**src/rtl/wash_cycle.sv**
```systemverilog
// -----------------------------------------------------------------------------
// wash_cycle -- wash / rinse / spin sequencer stage of the washing machine.
//
// Runs the programme selected by `mode` through the phases with a nonzero
// duration, counting seconds down from a clk prescaler, with pause/resume.
// Once DONE, `next` tells the billing stage the cycle is complete. The stage
// is held in IDLE while `on` is low.
//
// Optional feature (macro WASH_OVERTIME_FINE_EN): while the machine sits in
// DONE the prescaler keeps running and counts seconds. After FINE_SEC seconds
// a sticky overtime fine is raised. Without the macro, `fine` and st_light[7]
// are tied low and the overtime counter does not exist.
//
// Parameters
//   TICK_DIV   clk cycles per one-second tick
//   FINE_SEC   seconds in DONE before the overtime fine asserts
// Ports
//   clk        system clock, rising edge
//   rst        asynchronous, active-low reset
//   on         stage enable; low forces IDLE and clears all outputs
//   mode       programme: 0 spin-only, 1 small, 2 medium, 3 large
//   start_pos  one-cycle start pulse (used only in IDLE)
//   pause_pos  one-cycle pause/resume pulse (used only in WASH/RINSE/SPIN)
//   phase      0 IDLE, 1 WASH, 2 RINSE, 3 SPIN, 4 DONE
//   rem_sec    seconds remaining in the current phase
//   st_light   bit0 WASH, bit1 RINSE, bit2 SPIN, bit3 DONE, bit4 paused, bit7 fine
//   next       high while in DONE
//   fine       overtime fine flag
// -----------------------------------------------------------------------------
module wash_cycle #(
    parameter int unsigned TICK_DIV = 100000000,
    parameter int unsigned FINE_SEC = 10
) (
    input  logic       clk,
    input  logic       rst,
    input  logic       on,
    input  logic [1:0] mode,
    input  logic       start_pos,
    input  logic       pause_pos,
    output logic [2:0] phase,
    output logic [7:0] rem_sec,
    output logic [7:0] st_light,
    output logic       next,
    output logic       fine
);

    typedef enum logic [2:0] {
        IDLE  = 3'd0,
        WASH  = 3'd1,
        RINSE = 3'd2,
        SPIN  = 3'd3,
        DONE  = 3'd4
    } phase_t;

    localparam int unsigned PSC_W = (TICK_DIV > 1) ? $clog2(TICK_DIV) : 1;
    localparam logic [PSC_W-1:0] PSC_MAX = PSC_W'(TICK_DIV - 1);

    if (TICK_DIV == 0 || FINE_SEC == 0) begin : g_bad_params
        $error("wash_cycle: TICK_DIV and FINE_SEC must be nonzero");
    end

    // Phase durations in seconds; DONE/IDLE have none.
    function automatic logic [7:0] dur(input logic [1:0] m, input phase_t p);
        case (p)
            WASH:    case (m)
                         2'd0:    dur = 8'd0;
                         2'd1:    dur = 8'd10;
                         2'd2:    dur = 8'd15;
                         default: dur = 8'd20;
                     endcase
            RINSE:   case (m)
                         2'd0:    dur = 8'd0;
                         2'd1:    dur = 8'd5;
                         2'd2:    dur = 8'd8;
                         default: dur = 8'd10;
                     endcase
            SPIN:    dur = (m == 2'd0) ? 8'd10 : 8'd5;
            default: dur = 8'd0;
        endcase
    endfunction

    // First phase after p that has a nonzero duration (from IDLE: the first one).
    function automatic phase_t follow(input logic [1:0] m, input phase_t p);
        case (p)
            IDLE:    follow = (dur(m, WASH) != 8'd0)  ? WASH :
                              (dur(m, RINSE) != 8'd0) ? RINSE : SPIN;
            WASH:    follow = (dur(m, RINSE) != 8'd0) ? RINSE : SPIN;
            RINSE:   follow = SPIN;
            default: follow = DONE;
        endcase
    endfunction

    phase_t           state_q, state_d, adv_phase;
    logic [7:0]       rem_q, rem_d;
    logic [PSC_W-1:0] psc_q, psc_d;
    logic             paused_q, paused_d;
    logic [1:0]       mode_q, mode_d;
    logic [7:0]       st_light_d;
    logic             next_d;
    logic             fine_d;

`ifdef WASH_OVERTIME_FINE_EN
    localparam int unsigned OT_W = (FINE_SEC > 1) ? $clog2(FINE_SEC) : 1;
    logic [OT_W-1:0] ot_q, ot_d;
    logic            fine_q;
    assign fine = fine_q;
`else
    assign fine_d = 1'b0;
    assign fine   = 1'b0;
`endif

    assign adv_phase = follow(mode_q, state_q);

    // State register. Every output is registered from its *_d value so that
    // phase, rem_sec, st_light and next always change on the same edge.
    // NOTE: sequential state uses <= so all flops sample pre-edge values;
    // reset is asynchronous and clears every flop, including the latched mode.
    always_ff @(posedge clk or negedge rst) begin
        if (!rst) begin
            state_q  <= IDLE;
            rem_q    <= 8'd0;
            psc_q    <= '0;
            paused_q <= 1'b0;
            mode_q   <= 2'd0;
            st_light <= 8'h00;
            next     <= 1'b0;
`ifdef WASH_OVERTIME_FINE_EN
            ot_q     <= '0;
            fine_q   <= 1'b0;
`endif
        end else begin
            state_q  <= state_d;
            rem_q    <= rem_d;
            psc_q    <= psc_d;
            paused_q <= paused_d;
            mode_q   <= mode_d;
            st_light <= st_light_d;
            next     <= next_d;
`ifdef WASH_OVERTIME_FINE_EN
            ot_q     <= ot_d;
            fine_q   <= fine_d;
`endif
        end
    end

    assign phase   = state_q;
    assign rem_sec = rem_q;

    // Next-state logic. A pause pulse takes priority over a tick in the same
    // cycle, so the prescaler holds and the countdown cannot slip past it.
    // NOTE: every signal gets a hold default first so no latch is inferred.
    always_comb begin
        state_d  = state_q;
        rem_d    = rem_q;
        psc_d    = psc_q;
        paused_d = paused_q;
        mode_d   = mode_q;
`ifdef WASH_OVERTIME_FINE_EN
        ot_d     = ot_q;
        fine_d   = fine_q;
`endif
        if (!on) begin
            state_d  = IDLE;
            rem_d    = 8'd0;
            psc_d    = '0;
            paused_d = 1'b0;
`ifdef WASH_OVERTIME_FINE_EN
            ot_d     = '0;
            fine_d   = 1'b0;
`endif
        end else begin
            case (state_q)
                IDLE: begin
                    if (start_pos) begin
                        mode_d   = mode;
                        state_d  = follow(mode, IDLE);
                        rem_d    = dur(mode, follow(mode, IDLE));
                        psc_d    = '0;
                        paused_d = 1'b0;
                    end
                end
                WASH, RINSE, SPIN: begin
                    if (pause_pos) begin
                        paused_d = !paused_q;
                    end else if (!paused_q) begin
                        if (psc_q == PSC_MAX) begin
                            psc_d = '0;
                            if (rem_q == 8'd1) begin
                                // Load the next duration directly; DONE loads 0.
                                state_d  = adv_phase;
                                rem_d    = dur(mode_q, adv_phase);
                                paused_d = 1'b0;
                            end else begin
                                rem_d = rem_q - 8'd1;
                            end
                        end else begin
                            psc_d = psc_q + 1'b1;
                        end
                    end
                end
                DONE: begin
`ifdef WASH_OVERTIME_FINE_EN
                    // Counter parks at FINE_SEC-1; the fine then stays set.
                    if (psc_q == PSC_MAX) begin
                        psc_d = '0;
                        if (ot_q == OT_W'(FINE_SEC - 1)) fine_d = 1'b1;
                        else                             ot_d   = ot_q + 1'b1;
                    end else begin
                        psc_d = psc_q + 1'b1;
                    end
`endif
                end
                default: state_d = IDLE;
            endcase
        end
    end

    // Output decode of the next state, registered alongside it.
    always_comb begin
        st_light_d    = 8'h00;
        st_light_d[0] = (state_d == WASH);
        st_light_d[1] = (state_d == RINSE);
        st_light_d[2] = (state_d == SPIN);
        st_light_d[3] = (state_d == DONE);
        st_light_d[4] = paused_d;
        st_light_d[7] = fine_d;
        next_d        = (state_d == DONE);
    end

endmodule
```
**config.mk**
```make
export PLATFORM = ihp-sg13g2
export DESIGN_NAME = wash_cycle
export DESIGN_NICKNAME = d
export VERILOG_FILES = /design/src/rtl/wash_cycle.sv
export SDC_FILE = /design/constraint.sdc
export NUM_CORES = 1
export LEC_CHECK = 0
export ABC_AREA = 1
export BUFFER_PORTS_ARGS = -buffer_cell sg13g2_buf_1
export CAP_MARGIN = 20
export CORE_UTILIZATION = 59
export DETAILED_ROUTE_END_ITERATION = 8
export GPL_ROUTABILITY_DRIVEN = 0
export GPL_TIMING_DRIVEN = 0
export PLACE_DENSITY = 0.85
export SYNTH_ARGS = -nofsm -noshare
export SYNTH_HDL_FRONTEND = slang
export SYNTH_SLANG_ARGS = --single-unit
export TNS_END_PERCENT = 10
```
**constraint.sdc**
```tcl
create_clock -name clk -period 1.3 [get_ports clk]
set_input_delay 0.195 -clock clk [delete_from_list [all_inputs] [get_ports clk]]
set_output_delay 0.195 -clock clk [all_outputs]
set_load 0.03 [all_outputs]
```
==> results.md, run 1 <==
Synthesis:
- The summed instance area of the synthesized netlist is 0.00457 sq mm.
- After synthesis, flip-flops and latches occupy 47.1% of the total area.
- The gate count after technology mapping is 327.
- The biggest area consumer among synthesized cells is sg13g2_dfrbpq_1.
- The count of state elements after synthesis is 44.
- The share of the synthesized area in the top cell type is 47.1%.
- The count of synthesis-stage warnings from yosys is 1.
- The number of distinct standard cells referenced by the synthesized netlist is 28.
- Each instance of the synthesized netlist takes up on average 14.0 sq um.
- After synthesis, the cell types taking the most area are sg13g2_dfrbpq_1, sg13g2_nor2_1, sg13g2_nand2_1.

Pwr:
- The leakage power figure is 144 nW.
- The design draws 3.08 mW.
- The power per cell area is 571 mW/mm^2.
- The worst-case IR drop observed on VDD is 5.15 mV.

Die:
- The number of core rows is 22.
- The tap cell count is 0.
- The placeable core area is 0.00726 sq mm.
- The horizontal extent of the die is 123 um.
- The overall die area is 0.0151 sq mm.
- During I/O placement, the number of pins put on the boundary was 28.
- The height of the die is 123 um.
- Once the floorplan was initialized, standard cells occupied 63.0% of the core.

Job:
- The number of max-capacitance violations reported is 0.

CTS:
- The clock tree from TritonCTS is built.
- Counting along the longest clock path gives a buffer depth of 2.
- CTS placed an instance of sg13g2_buf_4 at the clock tree root.
- The clock reaches the later pin of the worst-skew pair after 230 ps.
- The number of H-tree levels is 3.
- The number of clock sinks is 44.
- The register clock-pin slew on the reported worst setup and hold paths is 40 ps.
- Buffers inserted during clock tree synthesis total 9.

Global routing:
- The wire length of the first global-routing pass is 13600 um.
- The via count of the first global-routing pass is 2362.
- Global routing consumed, over all layers together, 7.82% of the routing resources.
- The initial antenna violation count is 0.
- Global routing finished with a remaining overflow of 0.
- Entering global routing, the biggest net connects 9 pins.

Route:
- In the routed layout, each cell is associated on average with a via count of 6.07.
- The first TritonRoute pass finished after 4 iterations.
- The wire length on Metal3 is 3750 um.
- The remaining antenna violation count is 0.
- For this run, design rule violations remaining after detail routing come to 0.
- The initial DRC count is 108.
- After detailed routing, the average wire length per cell comes to 21.5 um.
- The routed length on Metal2 is 4430 um.
- The sum of Metal4 wire segment lengths after detailed routing is 489 um.
- Across all layers, the routed design uses 2446 vias.
- Wires add up to 8680 um.

Run status:
- The run finished, with violations left.
- The final reports fail on negative setup slack.

Timing:
- Setup violations remaining at the end of the flow were counted as 8.
- The number of hold violations in the final report was 0.
- Setup slack on the critical path of the routed design comes to -43.5 ps.
- The actual slew at the worst max-slew pin is 242 ps.
- The relative max-transition margin is 90.4%.
- The number of pins exceeding their max-slew limit in the final report is 0.
- The worst path in the final design needs a cycle of 1340 ps, including I/O delays and setup.
- Timing would allow up to 744 MHz.
- Across the routed clock network, the largest skew measured is 6.72 ps.
- The final critical path takes up 103% of the cycle.
- Setup repair after global routing could not meet its margin everywhere.
- The number of max-fanout violations in the final report is 0.

Setup path:
- The kind of cell with the highest combined delay along the critical path is simple AND/OR/NAND/NOR gates.
- The cell repeated most along the worst path is sg13g2_nand3_1.
- The library cell contributing the largest single delay on the critical path is sg13g2_dfrbpq_2.
- The category of the most critical setup path is reg2reg.
- At the worst endpoint, the arrival time is 1450 ps.
- Walking the worst path, the cells encountered are nand2_2, nor2_2, nand3_1, nor3_2, nand4_1, nor3_2, nand3_1, nand2b_1, nand3_1, nand2_1.
- The largest stage delay on the critical path is 200 ps.
- The endpoint class of the critical path is a register.
- The maximum net fanout on the critical path is 3.
- The combined buffer and inverter count along the critical path is 0.
- STA classifies the critical path startpoint as a register.
- At the worst endpoint, the required time is 1410 ps.

Finish:
- The share of the core filled with cells in the final layout is 74.3%.
- The final layout contains 408 nets.
- Relative to the synthesized area, the layout overhead comes to 17.9%.
- The layout has 336 filler cells.
- The repair_antennas step left the layout with diodes totalling 0.
- The finished cells cover 0.00539 sq mm.
- Registers take 0.00218 sq mm.
- The most frequent standard cell in the layout excluding fill and tap cells is sg13g2_buf_1.
- In the final layout, the multi-input gates occupy 0.00212 sq mm.
- In the layout the commonest cells are sg13g2_buf_1, sg13g2_inv_1, sg13g2_nor2_1.
- The layout cell share with drive strength beyond 1 is 22.6%.

Placed design:
- In this run the tool buffered the top-level ports with 23 buffer cells.
- The HPWL reported at the end of detailed placement is 6210 um.
- The placed instances occupy a cell area of 0.00486 sq mm.

Hold path:
- The worst hold-check path type is in2reg.
## report_power, final
group | switching, mW | total (mW) | internal (mW)
Sequential | 0.0456 | 1.99 | 1.94
Combinational | 0.339 | 0.526 | 0.187
Clock | 0.299 | 0.563 | 0.264
Total | 0.684 | 3.08 | 2.39
## stage by stage
stage / std cells / TNS, ps / hold slack, ps / setup WS, ps
CTS: 394 / -77.9 / 173 / -24.2
global route: 403 / -2440 / 169 / -146
finish: 403 / -121 / 189 / -43.5
floorplan: 330 / 0 / 279 / 1.23
global placement: 353 / -10520 / 294 / -189
detailed placement: 366 / -5390 / 300 / -429
## cell families after synthesis
kind of cell | share of synthesized area, %
simple gates | 31.2
xor+xnor | 1.59
buf+inv | 8.53
compound gates | 11.4
flops | 47.1
other cells | 0.159
## cell usage after synthesis (all sizes together)
cell / n
o21ai: 25
nor3: 24
nand3: 17
xor2: 1
a22oi: 4
a21o: 2
nand2b: 3
dfrbpq: 44
xnor2: 4
tielo: 1
or2: 1
a21oi: 23
nor2: 51
nor4: 3
buf: 11
nand4: 9
nand2: 44
and2: 7
inv: 50
nor2b: 3
## cell type report
cell class                      count  share of cell area (%)
Sequential cell                    44                    40.5
Buffer                             11                    1.85
Clock inverter                      4                   0.404
Inverter                           50                    5.52
Tie cell                            4                   0.538
Timing Repair Buffer               60                    9.49
Clock buffer                        9                    2.42
Multi-Input combinational cell    221                    39.3
## registers in the layout, summed over array words and instances, names as in the netlist
register	cells
mode_q	2
phase	3
psc_q	27
rem_sec	8
st_light	4
## timing repair
item / 4_1_cts / 5_1_grt
cloned: 0 / 0
resized for setup: 19 / 35
setup buffers: 15 / 9
endpoints found under the setup margin: 36 / 36
hold buffers: 0 / 0
pin swaps: 10 / 11
## layer usage
metal | GRT usage, % | share of wire, %
Metal2 | 19.7 | 51
Metal3 | 12.4 | 43
Metal4 | 0.0917 | 5.6
Metal5 | 0 | 0.21
## final timing paths
path	depth (start not counted)	start	end	slack (ps)
max in group asynchronous	4	rst	psc_q[16]	570
hold / removal	3	mode[0]	mode_q[0]	190
hold reg to reg	2	psc_q[23]	psc_q[23]	310
setup reg to reg	10	psc_q[0]	psc_q[26]	-40
setup / recovery	10	psc_q[0]	psc_q[26]	-40
min in group asynchronous	3	rst	psc_q[23]	420
## worst reg2reg max path, delay by kind of cell, from the launching register on
kind | cells | stage delay, ps
DFF | 1 | 200
and+or+nand+nor | 10 | 1030
Power figures use the tool's default switching activity.
==> run 2, diff against run 1 <==
CORE_UTILIZATION = 45   (was 59)
PLACE_DENSITY = 0.68   (was 0.85)
==> results.md, run 2 (synthesis results as in run 1) <==
CTS:
- The register clock-pin slew on the reported worst setup and hold paths is 50 ps (about the same).
- The clock tree from TritonCTS is built.
- The clock latency on the worst-skew pair is 240 ps (about the same).
- The quantity of hold-fixing buffers added after cts is 0 (unchanged).
- The number of H-tree levels came to 3 (unchanged).
- The cell sitting at the root of the clock tree is a sg13g2_buf_4.
- The CTS buffer count is 9 (unchanged).
- The worst-case clock buffer depth is 2 (unchanged).
- The number of clock sinks was 44 (unchanged).

Die:
- The number of core rows is 26 (+18%).
- The tap cell count came to 0 (unchanged).
- The overall die area is 0.0184 sq mm (+22%).
- The starting density of the core is 46.4% (-17 points).
- The I/O pin count is 28 (unchanged).
- The placeable core area was 0.00986 sq mm (+36%).
- The horizontal extent of the die is 136 um (+10%).
- The height of the die was 136 um (+10%).

Timing:
- The time the worst path needs with I/O delays and setup is 1330 ps (-16.0 ps).
- The highest clock rate is 753 MHz (+1.2%).
- The number of hold violations in the final report is 0 (unchanged).
- The number of pins exceeding their max-slew limit in the final report was 0 (unchanged).
- The worst-case setup margin in the final layout is -27.5 ps (+16.0 ps).
- The final-report setup violation count is 2 (-6).
- The period utilization is 102% (-1.2 points).
- The actual slew at the worst max-slew pin is 251 ps (+8.87 ps).
- The relative max-transition margin came to 90.0% (-0.35 points).
- Setup repair after global routing could not meet its margin everywhere.
- The number of max-fanout violations in the final report came to 0 (unchanged).
- The worst clock skew came to 4.32 ps (-2.40 ps).

Finish:
- The layout cell share with drive strength beyond 1 is 19.5% (-3.1 points).
- Leaving out fill and tap cells, the most frequent cell in the layout is sg13g2_buf_1.
- The area used by sequential logic in the layout was 0.00217 sq mm (-0.75%).
- The total inserted antenna cells was 0 (unchanged).
- The number of fill cells in the layout is 571 (+70%).
- The cell area after layout is 0.00543 sq mm (+0.71%).
- Ranked by flip-flop count, first place goes to psc_q.
- In the layout the commonest cells are sg13g2_buf_1, sg13g2_inv_1, sg13g2_nor2_1, sg13g2_dfrbpq_1, sg13g2_nand2_1.
- The final-stage net count is 415 (+1.7%).
- The area of combinational cells with multiple inputs was 0.00211 sq mm (-0.34%).
- The number of flip-flops under the largest register name is 27 (unchanged).
- The area growth from synthesis to layout is 18.8%.

Route:
- The number of DRC violations after detailed routing is 0 (unchanged).
- The initial DRC count came to 172 (+59%).
- The number of detailed-routing iterations run before antenna repair is 4 (unchanged).
- The total number of vias is 2415 (-1.3%).
- The total wire length after detailed routing is 9170 um (+5.6%).
- The routed via count divided by cell count was 5.89 (-3.0%).
- The remaining antenna violation count was 0 (unchanged).
- The routed wire length per instance is 22.4 um (+3.8%).

Global routing:
- The initial antenna violation count came to 0 (unchanged).
- The total congestion overflow after global routing is 0 (unchanged).
- The overall track demand over capacity in global routing is 7.19% (-0.63 points).
- The wire length of the first global-routing pass was 14700 um (+8.7%).
- The via count of the first global-routing pass is 2413 (+2.2%).
- The maximum number of pins on one net before global-route repair was 9 (unchanged).

Hold path:
- For hold timing, the worst endpoint is mode_q[1].
- The startpoint identified for the worst hold timing path is mode[1].
- In this run the worst hold path is classified as in2reg.
- The cell depth of the worst min-delay path came to 3 (unchanged).

Setup path:
- The worst endpoint required time is 1430 ps (+20 ps).
- The maximum net fanout on the critical path is 2 (-1).
- The library cell contributing the largest single delay on the critical path is sg13g2_dfrbpq_1.
- The category of the most critical setup path is reg2reg.
- The arrival time of the worst setup path was 1450 ps (about the same).
- STA classifies the critical path startpoint as a register.
- The largest stage delay on the critical path is 200 ps (about the same).
- Grouping stages by cell kind, the critical path spends the most delay in simple AND/OR/NAND/NOR gates.
- The startpoint of the most critical register-to-register path is psc_q[6].
- The endpoint class of the critical path is a register.
- The critical path goes through nand2_2, nor2_2, nand3_1, nor3_2, nand4_1, nor3_2, nand3_1, nand2b_1, nand3_1, nand2_1.
- The combined buffer and inverter count along the critical path is 0 (unchanged).
- The path length in cells of the critical path is 10 (unchanged).
- The count of cells along the worst register-to-register path is 10 (unchanged).
- The cell repeated most along the worst path is sg13g2_nand3_1.
- In this run the critical register-to-register path is captured at psc_q[26].
- The slack of the worst reg-to-reg path was -30 ps (+20 ps).

Pwr:
- The leakage power figure is 297 nW (+110%).
- The power per cell area came to 572 mW/mm^2 (+0.31%).
- The post-route total power came to 3.11 mW (+1.0%).
- The maximum vdd ir drop is 5.53 mV (+7.3%).

Placed design:
- The cell area after placement is 0.00485 sq mm (-0.15%).
- The HPWL reported at the end of detailed placement is 6450 um (+3.9%).
- The pre-CTS worst setup slack is -479 ps (-50.1 ps).
- The number of input and output port buffers inserted is 23 (unchanged).

Run status:
- The final reports fail on negative setup slack.
- The flow ran to the end, but the final reports show violations.

Job:
- The number of max-capacitance violations reported is 0 (unchanged).
[run 2: worst max-delay path by stage]
stage | startpoint | end | slack, ps
5_1_grt | psc_q[4] | psc_q[26] | -150
3_3_place_gp | rst | st_light[2] | -230
4_1_cts | psc_q[6] | psc_q[24] | -4
3_5_place_dp | phase[0] | rem_sec[7] | -480
6_report | psc_q[6] | psc_q[26] | -30
2_1_floorplan | phase[0] | rem_sec[0] | 1
[run 2: through the flow]
stage                     cells  utilization, %  setup TNS [ps]  hold slack, ps
after floorplan             330               -               0             279
after global placement      353            48.3          -13160             294
after detailed placement    365            49.2           -6580             299
after CTS                   410            54.0           -4.81             170
after global routing        410            55.1           -1990             182
final                       410            55.1           -29.3             177
[run 2: power by group]
group / switching [mW] / internal, mW
Clock: 0.320 / 0.264
Combinational: 0.340 / 0.197
Sequential: 0.0468 / 1.94
Total: 0.706 / 2.40
[run 2: metal layers]
layer	wire length, um	share of wire, %	vias up	GRT usage (%)
Metal5	0	0	-	0
Metal4	405	4.4	0	0
Metal3	4010	44	68	11.2
Metal2	4750	52	1090	18.4
Metal1	-	-	1257	-
[run 2: final cells by class]
| type | count | area share, % |
|---|---|---|
| plain buffers | 11 | 1.84 |
| clock buffers | 9 | 2.40 |
| clock inverters | 4 | 0.401 |
| inverters | 50 | 5.54 |
| multi-input cells | 221 | 38.9 |
| flip-flops and latches | 44 | 39.9 |
| tie cells | 4 | 0.534 |
| repair buffers | 67 | 10.5 |
[run 2: worst reg2reg max path: cells and delay by family (launching register included)]
family	cells	stage delay (ps)
simple gates	10	1020
flops	1	200
[run 2: what timing repair did]
item	CTS	global route
setup buffers	32	0
endpoints found under the setup margin	34	34
gates resized for setup	24	19
pin swaps	10	12
==> run 3, diff against run 2 <==
CAP_MARGIN = unset   (was 20)
RECOVER_POWER = 100   (was unset)
==> results.md, run 3 (synthesis results as in run 1) <==
CTS:
- The number of H-tree levels is 3 (unchanged).
- The CTS buffer count is 9 (unchanged).
- The tree is rooted in a sg13g2_buf_4.
- The clock latency on the worst-skew pair was 230 ps (about the same).
- The number of clock sinks was 44 (unchanged).
- The quantity of hold-fixing buffers added after cts is 0 (unchanged).
- The clock tree from TritonCTS is built.
- The register clock-pin slew on the reported worst setup and hold paths is 50 ps (about the same).
- The worst-case clock buffer depth came to 2 (unchanged).

Timing:
- The number of hold violations in the final report is 0 (unchanged).
- The worst clock skew is 4.69 ps (+0.371 ps).
- The final-report setup violation count was 11 (+9).
- Setup repair after global routing could not meet its margin everywhere.
- The period utilization is 102% (about the same).
- The number of pins exceeding their max-slew limit in the final report is 0 (unchanged).
- The time the worst path needs with I/O delays and setup came to 1330 ps (-0.647 ps).
- The actual slew at the worst max-slew pin is 320 ps (+69.5 ps).
- The highest clock rate is 754 MHz (about the same).
- The worst-case setup margin in the final layout is -26.9 ps (+0.647 ps).
- The number of max-fanout violations in the final report is 0 (unchanged).
- The relative max-transition margin is 87.2% (-2.8 points).

Placed design:
- The pre-CTS worst setup slack is -479 ps (unchanged).
- The HPWL reported at the end of detailed placement is 6450 um (unchanged).
- The number of input and output port buffers inserted is 23 (unchanged).

Finish:
- The share of the core filled with cells in the final layout is 54.9% (-0.17 points).
- The total inserted antenna cells is 0 (unchanged).
- The number of fill cells in the layout is 574 (+0.53%).
- From synthesis to final layout, the design area changed by 18.4%.
- Leaving out fill and tap cells, the most frequent cells in the layout are sg13g2_buf_1, sg13g2_inv_1, sg13g2_nor2_1, sg13g2_dfrbpq_1, sg13g2_nand2_1.
- The layout cell share with drive strength beyond 1 is 18.3% (-1.2 points).
- The number of flip-flops under the largest register name is 27 (unchanged).
- Counting flops per register, the top entry is psc_q.
- The most frequent standard cell in the layout excluding fill and tap cells is sg13g2_buf_1.
- The final-stage net count is 415 (unchanged).

Setup path:
- The endpoint class of the critical path is a register.
- Traced cell by cell, the critical path runs through inv_4, nand2_2, buf_1, nor2_1, inv_1, nor3_1, inv_1, nor3_1, a21oi_2, inv_1, nor2_1.
- The library cell contributing the largest single delay on the critical path is sg13g2_nor3_1.
- The worst endpoint required time was 1430 ps (about the same).
- The cell repeated most along the worst path is sg13g2_inv_1.
- The category of the worst setup path launch point is a register.
- The category of the most critical setup path is reg2reg.
- The largest stage delay on the critical path is 270 ps (+70 ps).
- The arrival time of the worst setup path is 1450 ps (about the same).
- The maximum net fanout on the critical path is 5 (+3).

Global routing:
- The overall track demand over capacity in global routing came to 7.19% (unchanged).
- The maximum number of pins on one net before global-route repair was 9 (unchanged).
- The total congestion overflow after global routing came to 0 (unchanged).
- The via count of the first global-routing pass is 2413 (unchanged).
- The wire length of the first global-routing pass is 14700 um (unchanged).
- The initial antenna violation count came to 0 (unchanged).

Die:
- The I/O pin count is 28 (unchanged).
- The tap cell count is 0 (unchanged).
- The height of the die is 136 um (unchanged).
- The horizontal extent of the die is 136 um (unchanged).
- The placeable core area is 0.00986 sq mm (unchanged).
- The overall die area is 0.0184 sq mm (unchanged).
- The starting density of the core came to 46.4% (unchanged).
- The number of core rows is 26 (unchanged).

Pwr:
- The leakage power figure is 297 nW (+0.14%).
- The maximum vdd ir drop is 5.51 mV (-0.31%).
- The power per cell area is 573 mW/mm^2 (+0.17%).

Job:
- The number of max-capacitance violations reported is 0 (unchanged).

Route:
- The number of detailed-routing iterations run before antenna repair is 4 (unchanged).
- The total wire length after detailed routing came to 9190 um (+0.22%).
- The routed length on Metal2 is 4850 um (+2.0%).
- The number of DRC violations after detailed routing is 0 (unchanged).
- The routed wire length per instance is 22.4 um (+0.22%).
- The initial DRC count was 167 (-2.9%).
- The total number of vias is 2423 (+0.33%).
- The sum of Metal4 wire segment lengths after detailed routing came to 375 um (-7.4%).
- The remaining antenna violation count was 0 (unchanged).
- The routed via count divided by cell count came to 5.91 (+0.33%).
- The wire length on Metal3 is 3960 um (-1.1%).

Run status:
- The final reports fail on negative setup slack.
- The run finished, with violations left.

Hold path:
- The min-delay analysis places its worst path in the category in2reg.
## run 3: cell count changes in the layout (fill, tap and decap cells not counted)
cell and delta:
sg13g2_buf_2 -2, sg13g2_nor3_1 +1, sg13g2_nand2_2 -1, sg13g2_buf_1 +2, sg13g2_and2_2 -1, sg13g2_nand2_1 +1
sg13g2_and2_1 +1, sg13g2_nor3_2 -1
## run 3: final timing paths
kind	start	end	slack [ps]	cells past startpoint
worst max register to register	phase[0]	st_light[0]	-30	11
min in group asynchronous	rst	psc_q[24]	340	2
max in group asynchronous	rst	phase[2]	350	4
worst max-delay path	phase[0]	st_light[0]	-30	11
worst min register to register	psc_q[0]	psc_q[0]	320	2
worst min-delay path	mode[1]	mode_q[1]	180	3
## run 3: area by class of cell
cell class	count	area (sq um)	share of cell area (%)
buffer	11	98.0	1.81
sequential	44	2170	40.0
clock inverter	4	21.8	0.402
tie	4	29.0	0.536
timing repair buffer	67	568	10.5
clock buffer	9	131	2.41
inverter	50	301	5.56
multi-input combinational	221	2100	38.8
## run 3: worst max-delay path: cells and delay by family (launching register included)
kind | cells | cell delay (ps)
flops | 1 | 200
compound gates | 1 | 70
simple gates | 5 | 600
buf+inv | 5 | 350
## run 3: timing repair
item	CTS	global route
pin swaps	10	12
setup buffers	32	0
endpoints found under the setup margin	34	34
gates resized for setup	24	19
## run 3: report_power, final
part	internal (mW)	switching, mW
sequential	1.94	0.0469
combinational	0.196	0.340
clock	0.264	0.317
total	2.40	0.704
## run 3: routing by layer
metal   up-vias  GRT usage (%)  part of all wire (%)
Metal1     1255              -                     -
Metal2     1098           18.4                    53
Metal3       70           11.2                    43
Metal4        0              0                   4.1
Metal5        -              0                     0
## run 3: through the flow
step	setup TNS (ps)	hold WS [ps]	area, sq um	power, mW	instances
after global placement	-13160	294	4760	2.45	353
after detailed placement	-6580	299	4850	2.47	365
after floorplan	0	279	4600	2.33	330
final	-142	182	5420	3.11	410
after CTS	-4.81	170	5320	3.10	410
after global routing	-2750	184	5420	3.25	410
